**src/rtl/key_debounce_pkg.sv**
```systemverilog
// Shared constants and helpers for the push-button debounce front end.
// Keys are active-low at the pins and on the debounced level outputs.
package key_debounce_pkg;

  localparam logic KEY_ACTIVE = 1'b0;
  localparam logic KEY_IDLE   = 1'b1;

  // Counter width able to hold values 0..max_val-1, never narrower than one bit.
  function automatic int cnt_width(input int max_val);
    return (max_val < 2) ? 1 : $clog2(max_val);
  endfunction

endpackage

```
**src/rtl/key_debounce_ch.sv**
```systemverilog
// One key channel: two-flop synchroniser, tick-sampled debounce counter,
// hold counter for the long-press event, and the registered event pulses.
module key_debounce_ch #(
  parameter int DEB_TICKS  = 20,
  parameter int HOLD_TICKS = 1000
) (
  input  logic clk,
  input  logic rst,
  input  logic key_raw,
  input  logic sample_en,
  output logic key_level,
  output logic key_press,
  output logic key_release,
  output logic key_long
);
  import key_debounce_pkg::*;

  localparam int DEB_W  = cnt_width(DEB_TICKS + 1);
  localparam int HOLD_W = cnt_width(HOLD_TICKS + 1);
  localparam logic [DEB_W-1:0]  DEB_LAST  = DEB_W'(DEB_TICKS - 1);
  localparam logic [HOLD_W-1:0] HOLD_LAST = HOLD_W'(HOLD_TICKS - 1);
  localparam logic [HOLD_W-1:0] HOLD_FIRE = HOLD_W'(HOLD_TICKS - 2);

  logic              sync1_r;
  logic              sync2_r;
  logic              level_r;
  logic              press_r;
  logic              release_r;
  logic              long_r;
  logic [DEB_W-1:0]  deb_cnt_r;
  logic [HOLD_W-1:0] hold_cnt_r;

  logic              level_nxt_s;
  logic              press_nxt_s;
  logic              release_nxt_s;
  logic              long_nxt_s;
  logic              accept_s;
  logic [DEB_W-1:0]  deb_cnt_nxt_s;
  logic [HOLD_W-1:0] hold_cnt_nxt_s;

  // Two-flop synchroniser for the asynchronous key pin.
  always_ff @(posedge clk) begin
    if (rst) begin
      sync1_r <= KEY_IDLE;
      sync2_r <= KEY_IDLE;
    end else begin
      sync1_r <= key_raw;
      sync2_r <= sync1_r;
    end
  end

  // Debounce decision: accept a new level after DEB_TICKS differing samples.
  always_comb begin
    level_nxt_s   = level_r;
    deb_cnt_nxt_s = deb_cnt_r;
    press_nxt_s   = 1'b0;
    release_nxt_s = 1'b0;
    accept_s      = 1'b0;
    if (sample_en) begin
      if (sync2_r != level_r) begin
        if (deb_cnt_r == DEB_LAST) begin
          accept_s      = 1'b1;
          level_nxt_s   = sync2_r;
          deb_cnt_nxt_s = '0;
          press_nxt_s   = (sync2_r == KEY_ACTIVE);
          release_nxt_s = (sync2_r != KEY_ACTIVE);
        end else begin
          deb_cnt_nxt_s = deb_cnt_r + DEB_W'(1);
        end
      end else begin
        deb_cnt_nxt_s = '0;
      end
    end else begin
      deb_cnt_nxt_s = deb_cnt_r;
    end
  end

  // Hold counter: the press tick is hold tick 0; saturates so long fires once.
  always_comb begin
    hold_cnt_nxt_s = hold_cnt_r;
    long_nxt_s     = 1'b0;
    if (sample_en) begin
      if ((level_r != KEY_ACTIVE) || accept_s) begin
        hold_cnt_nxt_s = '0;
      end else if (hold_cnt_r != HOLD_LAST) begin
        hold_cnt_nxt_s = hold_cnt_r + HOLD_W'(1);
        long_nxt_s     = (hold_cnt_r == HOLD_FIRE);
      end else begin
        hold_cnt_nxt_s = hold_cnt_r;
      end
    end else begin
      hold_cnt_nxt_s = hold_cnt_r;
    end
  end

  // Channel state and event pulse registers.
  always_ff @(posedge clk) begin
    if (rst) begin
      level_r    <= KEY_IDLE;
      press_r    <= 1'b0;
      release_r  <= 1'b0;
      long_r     <= 1'b0;
      deb_cnt_r  <= '0;
      hold_cnt_r <= '0;
    end else begin
      level_r    <= level_nxt_s;
      press_r    <= press_nxt_s;
      release_r  <= release_nxt_s;
      long_r     <= long_nxt_s;
      deb_cnt_r  <= deb_cnt_nxt_s;
      hold_cnt_r <= hold_cnt_nxt_s;
    end
  end

  assign key_level   = level_r;
  assign key_press   = press_r;
  assign key_release = release_r;
  assign key_long    = long_r;

endmodule

```
**src/rtl/key_debounce.sv**
```systemverilog
// Push-button front end: shared sample-tick prescaler feeding NKEY
// independent debounce channels with level, press, release and long outputs.
module key_debounce #(
  parameter int NKEY       = 4,
  parameter int CLK_DIV    = 50_000,
  parameter int DEB_TICKS  = 20,
  parameter int HOLD_TICKS = 1000
) (
  input  logic            clk,
  input  logic            rst,
  input  logic [NKEY-1:0] key_in,
  output logic [NKEY-1:0] key_level,
  output logic [NKEY-1:0] key_press,
  output logic [NKEY-1:0] key_release,
  output logic [NKEY-1:0] key_long,
  output logic            tick
);
  import key_debounce_pkg::*;

  localparam int DIV_W = cnt_width(CLK_DIV);
  localparam logic [DIV_W-1:0] DIV_LAST = DIV_W'(CLK_DIV - 1);

  logic [DIV_W-1:0] div_cnt_r;
  logic [DIV_W-1:0] div_cnt_nxt_s;
  logic             tick_r;
  logic             tick_en_s;

  // Prescaler wrap; channels update on the same edge that raises tick.
  always_comb begin
    tick_en_s = (div_cnt_r == DIV_LAST);
    if (tick_en_s) begin
      div_cnt_nxt_s = '0;
    end else begin
      div_cnt_nxt_s = div_cnt_r + DIV_W'(1);
    end
  end

  // Prescaler counter and registered tick strobe.
  always_ff @(posedge clk) begin
    if (rst) begin
      div_cnt_r <= '0;
      tick_r    <= 1'b0;
    end else begin
      div_cnt_r <= div_cnt_nxt_s;
      tick_r    <= tick_en_s;
    end
  end

  assign tick = tick_r;

  for (genvar g = 0; g < NKEY; g++) begin : g_ch
    key_debounce_ch #(
      .DEB_TICKS  (DEB_TICKS),
      .HOLD_TICKS (HOLD_TICKS)
    ) u_ch (
      .clk         (clk),
      .rst         (rst),
      .key_raw     (key_in[g]),
      .sample_en   (tick_en_s),
      .key_level   (key_level[g]),
      .key_press   (key_press[g]),
      .key_release (key_release[g]),
      .key_long    (key_long[g])
    );
  end

endmodule

```
**config.mk**
```make
export PLATFORM = ihp-sg13g2
export DESIGN_NAME = key_debounce
export DESIGN_NICKNAME = d
export VERILOG_FILES = /design/src/rtl/key_debounce_pkg.sv /design/src/rtl/key_debounce_ch.sv /design/src/rtl/key_debounce.sv
export SDC_FILE = /design/constraint.sdc
export NUM_CORES = 1
export LEC_CHECK = 0
export BUFFER_PORTS_ARGS = -buffer_cell sg13g2_buf_2
export CORE_ASPECT_RATIO = 0.9
export CORE_MARGIN = 18
export CORE_UTILIZATION = 60
export DETAILED_ROUTE_END_ITERATION = 16
export HOLD_SLACK_MARGIN = 0.05
export PLACE_DENSITY_LB_ADDON = 0.25
export SYNTH_ARGS = -nofsm -noshare
export SYNTH_HDL_FRONTEND = slang
export SYNTH_SLANG_ARGS = --single-unit
```
**constraint.sdc**
```tcl
create_clock -name clk -period 3.2 [get_ports clk]
set_input_delay 0.32 -clock clk [delete_from_list [all_inputs] [get_ports clk]]
set_output_delay 0.32 -clock clk [all_outputs]
set_load 0.02 [all_outputs]
```
==> results of run 1 <==
-- how the worst max path moves through the flow --
stage | from | endpoint | slack [ns]
2_1_floorplan | div_cnt_r[0] | g_ch[2].u_ch.deb_cnt_r[2] | 1.90
3_3_place_gp | div_cnt_r[0] | g_ch[0].u_ch.hold_cnt_r[9] | 1.36
3_5_place_dp | div_cnt_r[0] | g_ch[0].u_ch.hold_cnt_r[6] | 1.22
4_1_cts | div_cnt_r[0] | g_ch[2].u_ch.key_release | 1.22
5_1_grt | div_cnt_r[10] | g_ch[2].u_ch.key_press | 1.02
6_report | div_cnt_r[0] | g_ch[2].u_ch.hold_cnt_r[3] | 1.18
-- per-stage QoR --
step	instance area [um^2]	setup WS, ns
4_1_cts	10900	1.22
3_3_place_gp	10400	1.36
6_report	10900	1.18
2_1_floorplan	10600	1.90
5_1_grt	10900	1.02
3_5_place_dp	10400	1.22
-- power groups by stage --
stage | sequential (uW) | combinational, uW | clock (uW)
4_1_cts | 1700 | 38.9 | 717
2_1_floorplan | 1720 | 35.7 | 0
3_5_place_dp | 1720 | 38.8 | 0
5_1_grt | 1700 | 48.0 | 766
6_report | 1700 | 40.8 | 699
3_3_place_gp | 1720 | 38.4 | 0
-- routing by layer --
| metal | track usage [%] | part of all wire (%) |
|---|---|---|
| Metal3 | 12.9 | 44 |
| Metal5 | 0 | 0 |
| Metal4 | 0.0859 | 3.4 |
| Metal2 | 21.7 | 53 |
-- area by class of cell --
type	instances	area [um^2]
clock inverter	11	59.9
clock buffer	17	392
fill	767	4880
multi-input combinational	412	4150
timing repair buffer	52	417
tie	101	733
sequential	101	4950
inverter	32	174
-- flip-flops by register name, indices dropped and copies added (netlist names) --
name,count
g_ch.u_ch.sync2_r,4
g_ch.u_ch.hold_cnt_r,40
div_cnt_r,16
g_ch.u_ch.sync1_r,4
g_ch.u_ch.key_long,4
tick,1
g_ch.u_ch.key_release,4
g_ch.u_ch.key_level,4
g_ch.u_ch.key_press,4
g_ch.u_ch.deb_cnt_r,20
-- critical path, cell delays in order (launching register included) --
cell,delay [ns]
dfrbpq_1,0.26
and4_1,0.27
nand3_1,0.40
buf_1,0.25
buf_1,0.19
nor3_1,0.24
nand4_1,0.17
a21oi_1,0.11
-- cell usage in the layout, fill, tap and decap left out, drive strengths merged, types with 5 or more instances in the layout --
cell type | synthesis | layout
dfrbpq | 101 | 101
tiehi | 1 | 101
buf | 62 | 69
nor2 | 56 | 56
a21oi | 52 | 52
inv | 32 | 43
o21ai | 43 | 43
nor4 | 29 | 29
nand2 | 26 | 26
nand4 | 25 | 25
nor3 | 24 | 24
nand3b | 23 | 23
and2 | 20 | 20
nand3 | 18 | 18
xnor2 | 18 | 18
xor2 | 15 | 15
or2 | 12 | 12
nand2b | 8 | 8
or4 | 8 | 8
and4 | 6 | 6
nor2b | 6 | 6
and3 | 5 | 5
a221oi | 5 | 5
-- cells by family (layout without fill, tap and decap cells) --
kind of cell,count (synthesis),count (layout)
simple gates,270,270
compound gates,108,108
flops,101,101
buf+inv,94,112
xor+xnor,33,33
other cells,1,101
mux,1,1
==> impl_metrics.tcl, run 1 <==
set metrics [dict create \
    cts_tree "built" \
    power_uw 2440 \
    maxCapViolations 0 \
    first_global_vias 4477 \
    overflow 0 \
    fp.dieArea_um2 26900 \
    synth_xor_area_share_pct 4.87 \
    start_util_pct 62.4 \
    start_kind "flip-flop" \
    areaGrowthSynthToFinish_pct 10.5 \
    cts.sinks 101 \
    cts_max_level 4 \
    finalHoldViolations 0 \
    synth_comb_area_leader "simple AND/OR/NAND/NOR gates" \
    wl_metal3_mm 6.87 \
    crit_type "reg -> reg" \
    syn-instance-count 608 \
    min_path_cells 2 \
    cts.path.max_buffers 2 \
    rrSetupSlack_ns 1.18 \
    clock_latency_ns 0.34 \
    yosysTopAreaCell "dfrbpq_1" \
    grt_max_degree 17 \
    io_pins 23 \
    syn_area_per_cell_um2 16.2 \
    synth-simple-area-share_pct 26.6 \
    drt_iter0_markers 257 \
    die_w_um 171 \
    combPwrFrac_pct 1.7 \
    p_clk_share_pct 28.6 \
    p_per_area_nw_per_um2 225 \
    final.period_utilization_pct 63.1 \
    cts_buffers 17 \
    fin_setup_tns_ns 0 \
    layout.nets 723 \
    status "finished with violations" \
    grt_pass1_wl_mm 26.7 \
    internal_power_uw 2090 \
    nWellTaps 0 \
    worstHoldStart "key_in[0]" \
    violations "fanout limit" \
    p_leak_uw 0.347 \
    reg2reg_depth 7 \
    tightestPinTransition_ns 0.564 \
    metal4_length_um 543 \
    cts_hold_buf 0 \
    gp_congestion 0.455 \
    worstPathArrival_ns 2.23 \
    post_cts_resize_count 0 \
    r2r_start "div_cnt_r[0]" \
    antenna_found_initial 0 \
    dp.cells 698 \
    groute.usage.overall_pct 8.41 \
    wl_metal2_mm 8.36 \
    worstSetupEndpointType "flip-flop" \
    seq_power_share_pct 69.7 \
    drv_fanout 1 \
    diodes 0 \
    yosysMostFrequentCell "dfrbpq_1" \
    root_buffer "buf_4" \
    drtPass1Iterations 4 \
    ant_nets 0 \
    layout.cells.non_filler 726 \
    drcViolationCount 0 \
    fmax_mhz 495 \
    ys_seq_area_share_pct 50.3 \
    clk_pin_slew_worst_paths_ns 0.04 \
    power.switching_uw 348 \
    wl_mm 15.8 \
    place_hpwl_mm 12.1 \
    vias_per_cell 6.09 \
    peakVddDrop_v 0.00456 \
    whs_ns 0.141 \
    synthTopCellsByArea "dfrbpq_1 50%, a21oi_1 4.8%, nor2_1 4.1%" \
    yosys_warnings 1 \
    hold_class "in -> reg" \
    slew_headroom_pct 77.5 \
    drive_gt1_share_pct 6.06 \
    dieHeight_um 157 \
    port_buffers 22 \
    synth.ff_latch_count 101 \
    synth-main-ff-cell "dfrbpq_1" \
    min_period_ns 2.02 \
    wl_per_cell_um 21.7 \
    synthesis.area_um2 9830 \
    synth_compound_area_share_pct 10.5 \
    core_um2 15700 \
    min_to "g_ch[0].u_ch.sync1_r" \
    skew_ns 0.00784 \
    critical_path_required_ns 3.41 \
    synth_cell_types 33 \
    sw_frac_of_total_pct 14.2 \
    postLayoutCoreUtil_pct 69.0 \
    finalMaxSlewViolations 0 \
    vias 4418 \
    path_max_fanout 8 \
    synth_top_cell_area_share_pct 50.3 \
    cts_setup_buffers 0 \
    rsz0062_at_grt "no" \
    num_rows 31 \
    synth_mux_area_share_pct 0.185 \
    r2r-end "g_ch[2].u_ch.hold_cnt_r[3]" \
    synth_common_cells "101 x dfrbpq_1, 55 x nor2_1, 52 x a21oi_1" \
    setup_violations 0 \
]
Note: power is estimated with default switching activity, not from simulation.
==> run 2: changes to the inputs <==
Settings changed: CORE_UTILIZATION 60 to 55.
Clock period 3.2 ns to 1.8 ns, I/O delays scaled along.
==> run 2 against run 1 <==
The flow still finishes with violations (fanout limit). Clock skew fell by 0.0031 ns. Final cell count rose by 2.8%. Via count rose by 1.9%. Combinational power rose by 93%. Clock power rose to 2.9 times the previous value. Register-to-register slack got worse by 0.98 ns. Routed wire length rose by 1.1%. Critical path depth did not move.
==> impl_metrics.tcl, run 2 (same netlist as run 1, synthesis figures left out) <==
set metrics [dict create \
    hold_class "reg -> reg" \
    groute.usage.overall_pct 7.83 \
    finalMaxSlewViolations 0 \
    core_um2 17500 \
    wl_metal2_mm 8.48 \
    port_buffers 22 \
    peakVddDrop_v 0.00635 \
    cts.sinks 101 \
    violations "fanout limit" \
    slew_headroom_pct 83.6 \
    top_register "g_ch.u_ch.hold_cnt_r" \
    rrSetupSlack_ns 0.20 \
    largest_reg_flops 40 \
    clock_latency_ns 0.29 \
    drt_iter0_markers 298 \
    setup_slack_ns 0.201 \
    layout.nets 743 \
    cts.path.max_buffers 2 \
    overflow 0 \
    io_pins 23 \
    dieHeight_um 163 \
    r2r-end "g_ch[1].u_ch.hold_cnt_r[4]" \
    grt_max_degree 17 \
    wl_metal3_mm 6.90 \
    finalHoldViolations 0 \
    wl_mm 16.0 \
    path_max_fanout 8 \
    die_w_um 177 \
    gp_congestion 0.468 \
    min_period_ns 1.60 \
    worstHoldStart "g_ch[0].u_ch.sync1_r" \
    multi_input_area_um2 4150 \
    cts_buffers 17 \
    antenna_found_initial 0 \
    postPlaceCellArea_um2 10500 \
    vias_per_cell 6.04 \
    final.period_utilization_pct 88.8 \
    largestRegisters "g_ch.u_ch.hold_cnt_r x40, g_ch.u_ch.deb_cnt_r x20, div_cnt_r x16" \
    setup_violations 0 \
    min_to "g_ch[0].u_ch.sync2_r" \
    worstSetupEndpointType "flip-flop" \
    drcViolationCount 0 \
    first_global_vias 4470 \
    maxCapViolations 0 \
    grt_pass1_wl_mm 26.6 \
    min_path_cells 1 \
    fp.dieArea_um2 28800 \
    worstPathArrival_ns 1.76 \
    clk_pin_slew_worst_paths_ns 0.03 \
    cts_tree "built" \
    ant_nets 0 \
    drive_gt1_share_pct 6.17 \
    drtPass1Iterations 4 \
    num_rows 33 \
    wl_per_cell_um 21.4 \
    r2r_start "div_cnt_r[0]" \
    status "finished with violations" \
    p_per_area_nw_per_um2 448 \
    cts_max_level 4 \
    critical_path_required_ns 1.96 \
    n_fill_cell 883 \
    layout_common_cells "101 x dfrbpq_1, 101 x tiehi, 55 x nor2_1" \
    fmax_mhz 625 \
    root_buffer "buf_8" \
    start_kind "flip-flop" \
    place_hpwl_mm 11.8 \
    crit_type "reg -> reg" \
    nWellTaps 0 \
    p_leak_uw 0.435 \
    start_util_pct 56.1 \
    dp_slack_ns 0.131 \
    ff_latch_area_um2 4950 \
    final_cell_area_um2 11400 \
    vias 4503 \
    drv_fanout 1 \
    reg2reg_depth 7 \
    metal4_length_um 565 \
    diodes 0 \
    fin_setup_tns_ns 0 \
    tightestPinTransition_ns 0.412 \
    rsz0062_at_grt "no" \
    skew_ns 0.00470 \
    areaGrowthSynthToFinish_pct 16.2 \
]
[run 2: cell types whose count changed in the layout (fill, tap and decap cells not counted), sizes merged]
cell / previous run / this run
dlygate4sd3: 0 / 5
buf: 69 / 84
[run 2: routing by layer]
metal	global-route usage [%]	share of wire (%)
Metal4	0	3.5
Metal2	20.1	53
Metal5	0	0
Metal3	12.2	43
[run 2: power by group]
group / total, uW / internal (uW) / switching [uW]
Sequential: 3030 / 3020 / 8.81
Clock: 2010 / 1350 / 665
Combinational: 78.9 / 22.2 / 56.6
Total: 5120 / 4390 / 730
[run 2: final cells by class]
class	instances	area share, %
tie cells	101	6.41
clock buffers	17	6.56
inverters	32	1.52
multi-input cells	412	36.3
flip-flops and latches	101	43.3
repair buffers	72	5.40
clock inverters	11	0.524
[run 2: how the worst max path moves through the flow]
stage	start	endpoint
6_report	div_cnt_r[0]	g_ch[1].u_ch.hold_cnt_r[4]
5_1_grt	div_cnt_r[0]	g_ch[0].u_ch.hold_cnt_r[9]
4_1_cts	div_cnt_r[6]	g_ch[0].u_ch.hold_cnt_r[3]
3_5_place_dp	div_cnt_r[10]	g_ch[0].u_ch.hold_cnt_r[3]
3_3_place_gp	div_cnt_r[10]	g_ch[1].u_ch.key_level
2_1_floorplan	div_cnt_r[0]	g_ch[2].u_ch.deb_cnt_r[2]
[run 2: timing repair]
| item | in CTS | in global routing |
|---|---|---|
| hold buffers | 4 | 1 |
| hold endpoints to repair | 4 | 1 |
| setup buffers | 0 | 6 |
| resized for setup | 0 | 0 |
| endpoints found under the setup margin | 0 | 15 |
[run 2: per-stage QoR]
| stage | power [uW] | hold slack [ns] | instances | util (%) |
|---|---|---|---|---|
| floorplan | 3120 | 0.266 | 708 | - |
| global placement | 3130 | 0.277 | 707 | 59.8 |
| detailed placement | 3130 | 0.277 | 707 | 59.8 |
| CTS | 5160 | 0.0535 | 739 | 64.7 |
| global route | 5250 | 0.298 | 746 | 65.1 |
| finish | 5120 | 0.285 | 746 | 65.1 |
[run 2: worst max-delay path, stage by stage, from the launching register on]
cell and delay (ns):
dfrbpq_1 0.24, and4_1 0.26, nand3_1 0.18, or2_1 0.22
buf_1 0.18, buf_1 0.16, o21ai_1 0.13, a21oi_1 0.10
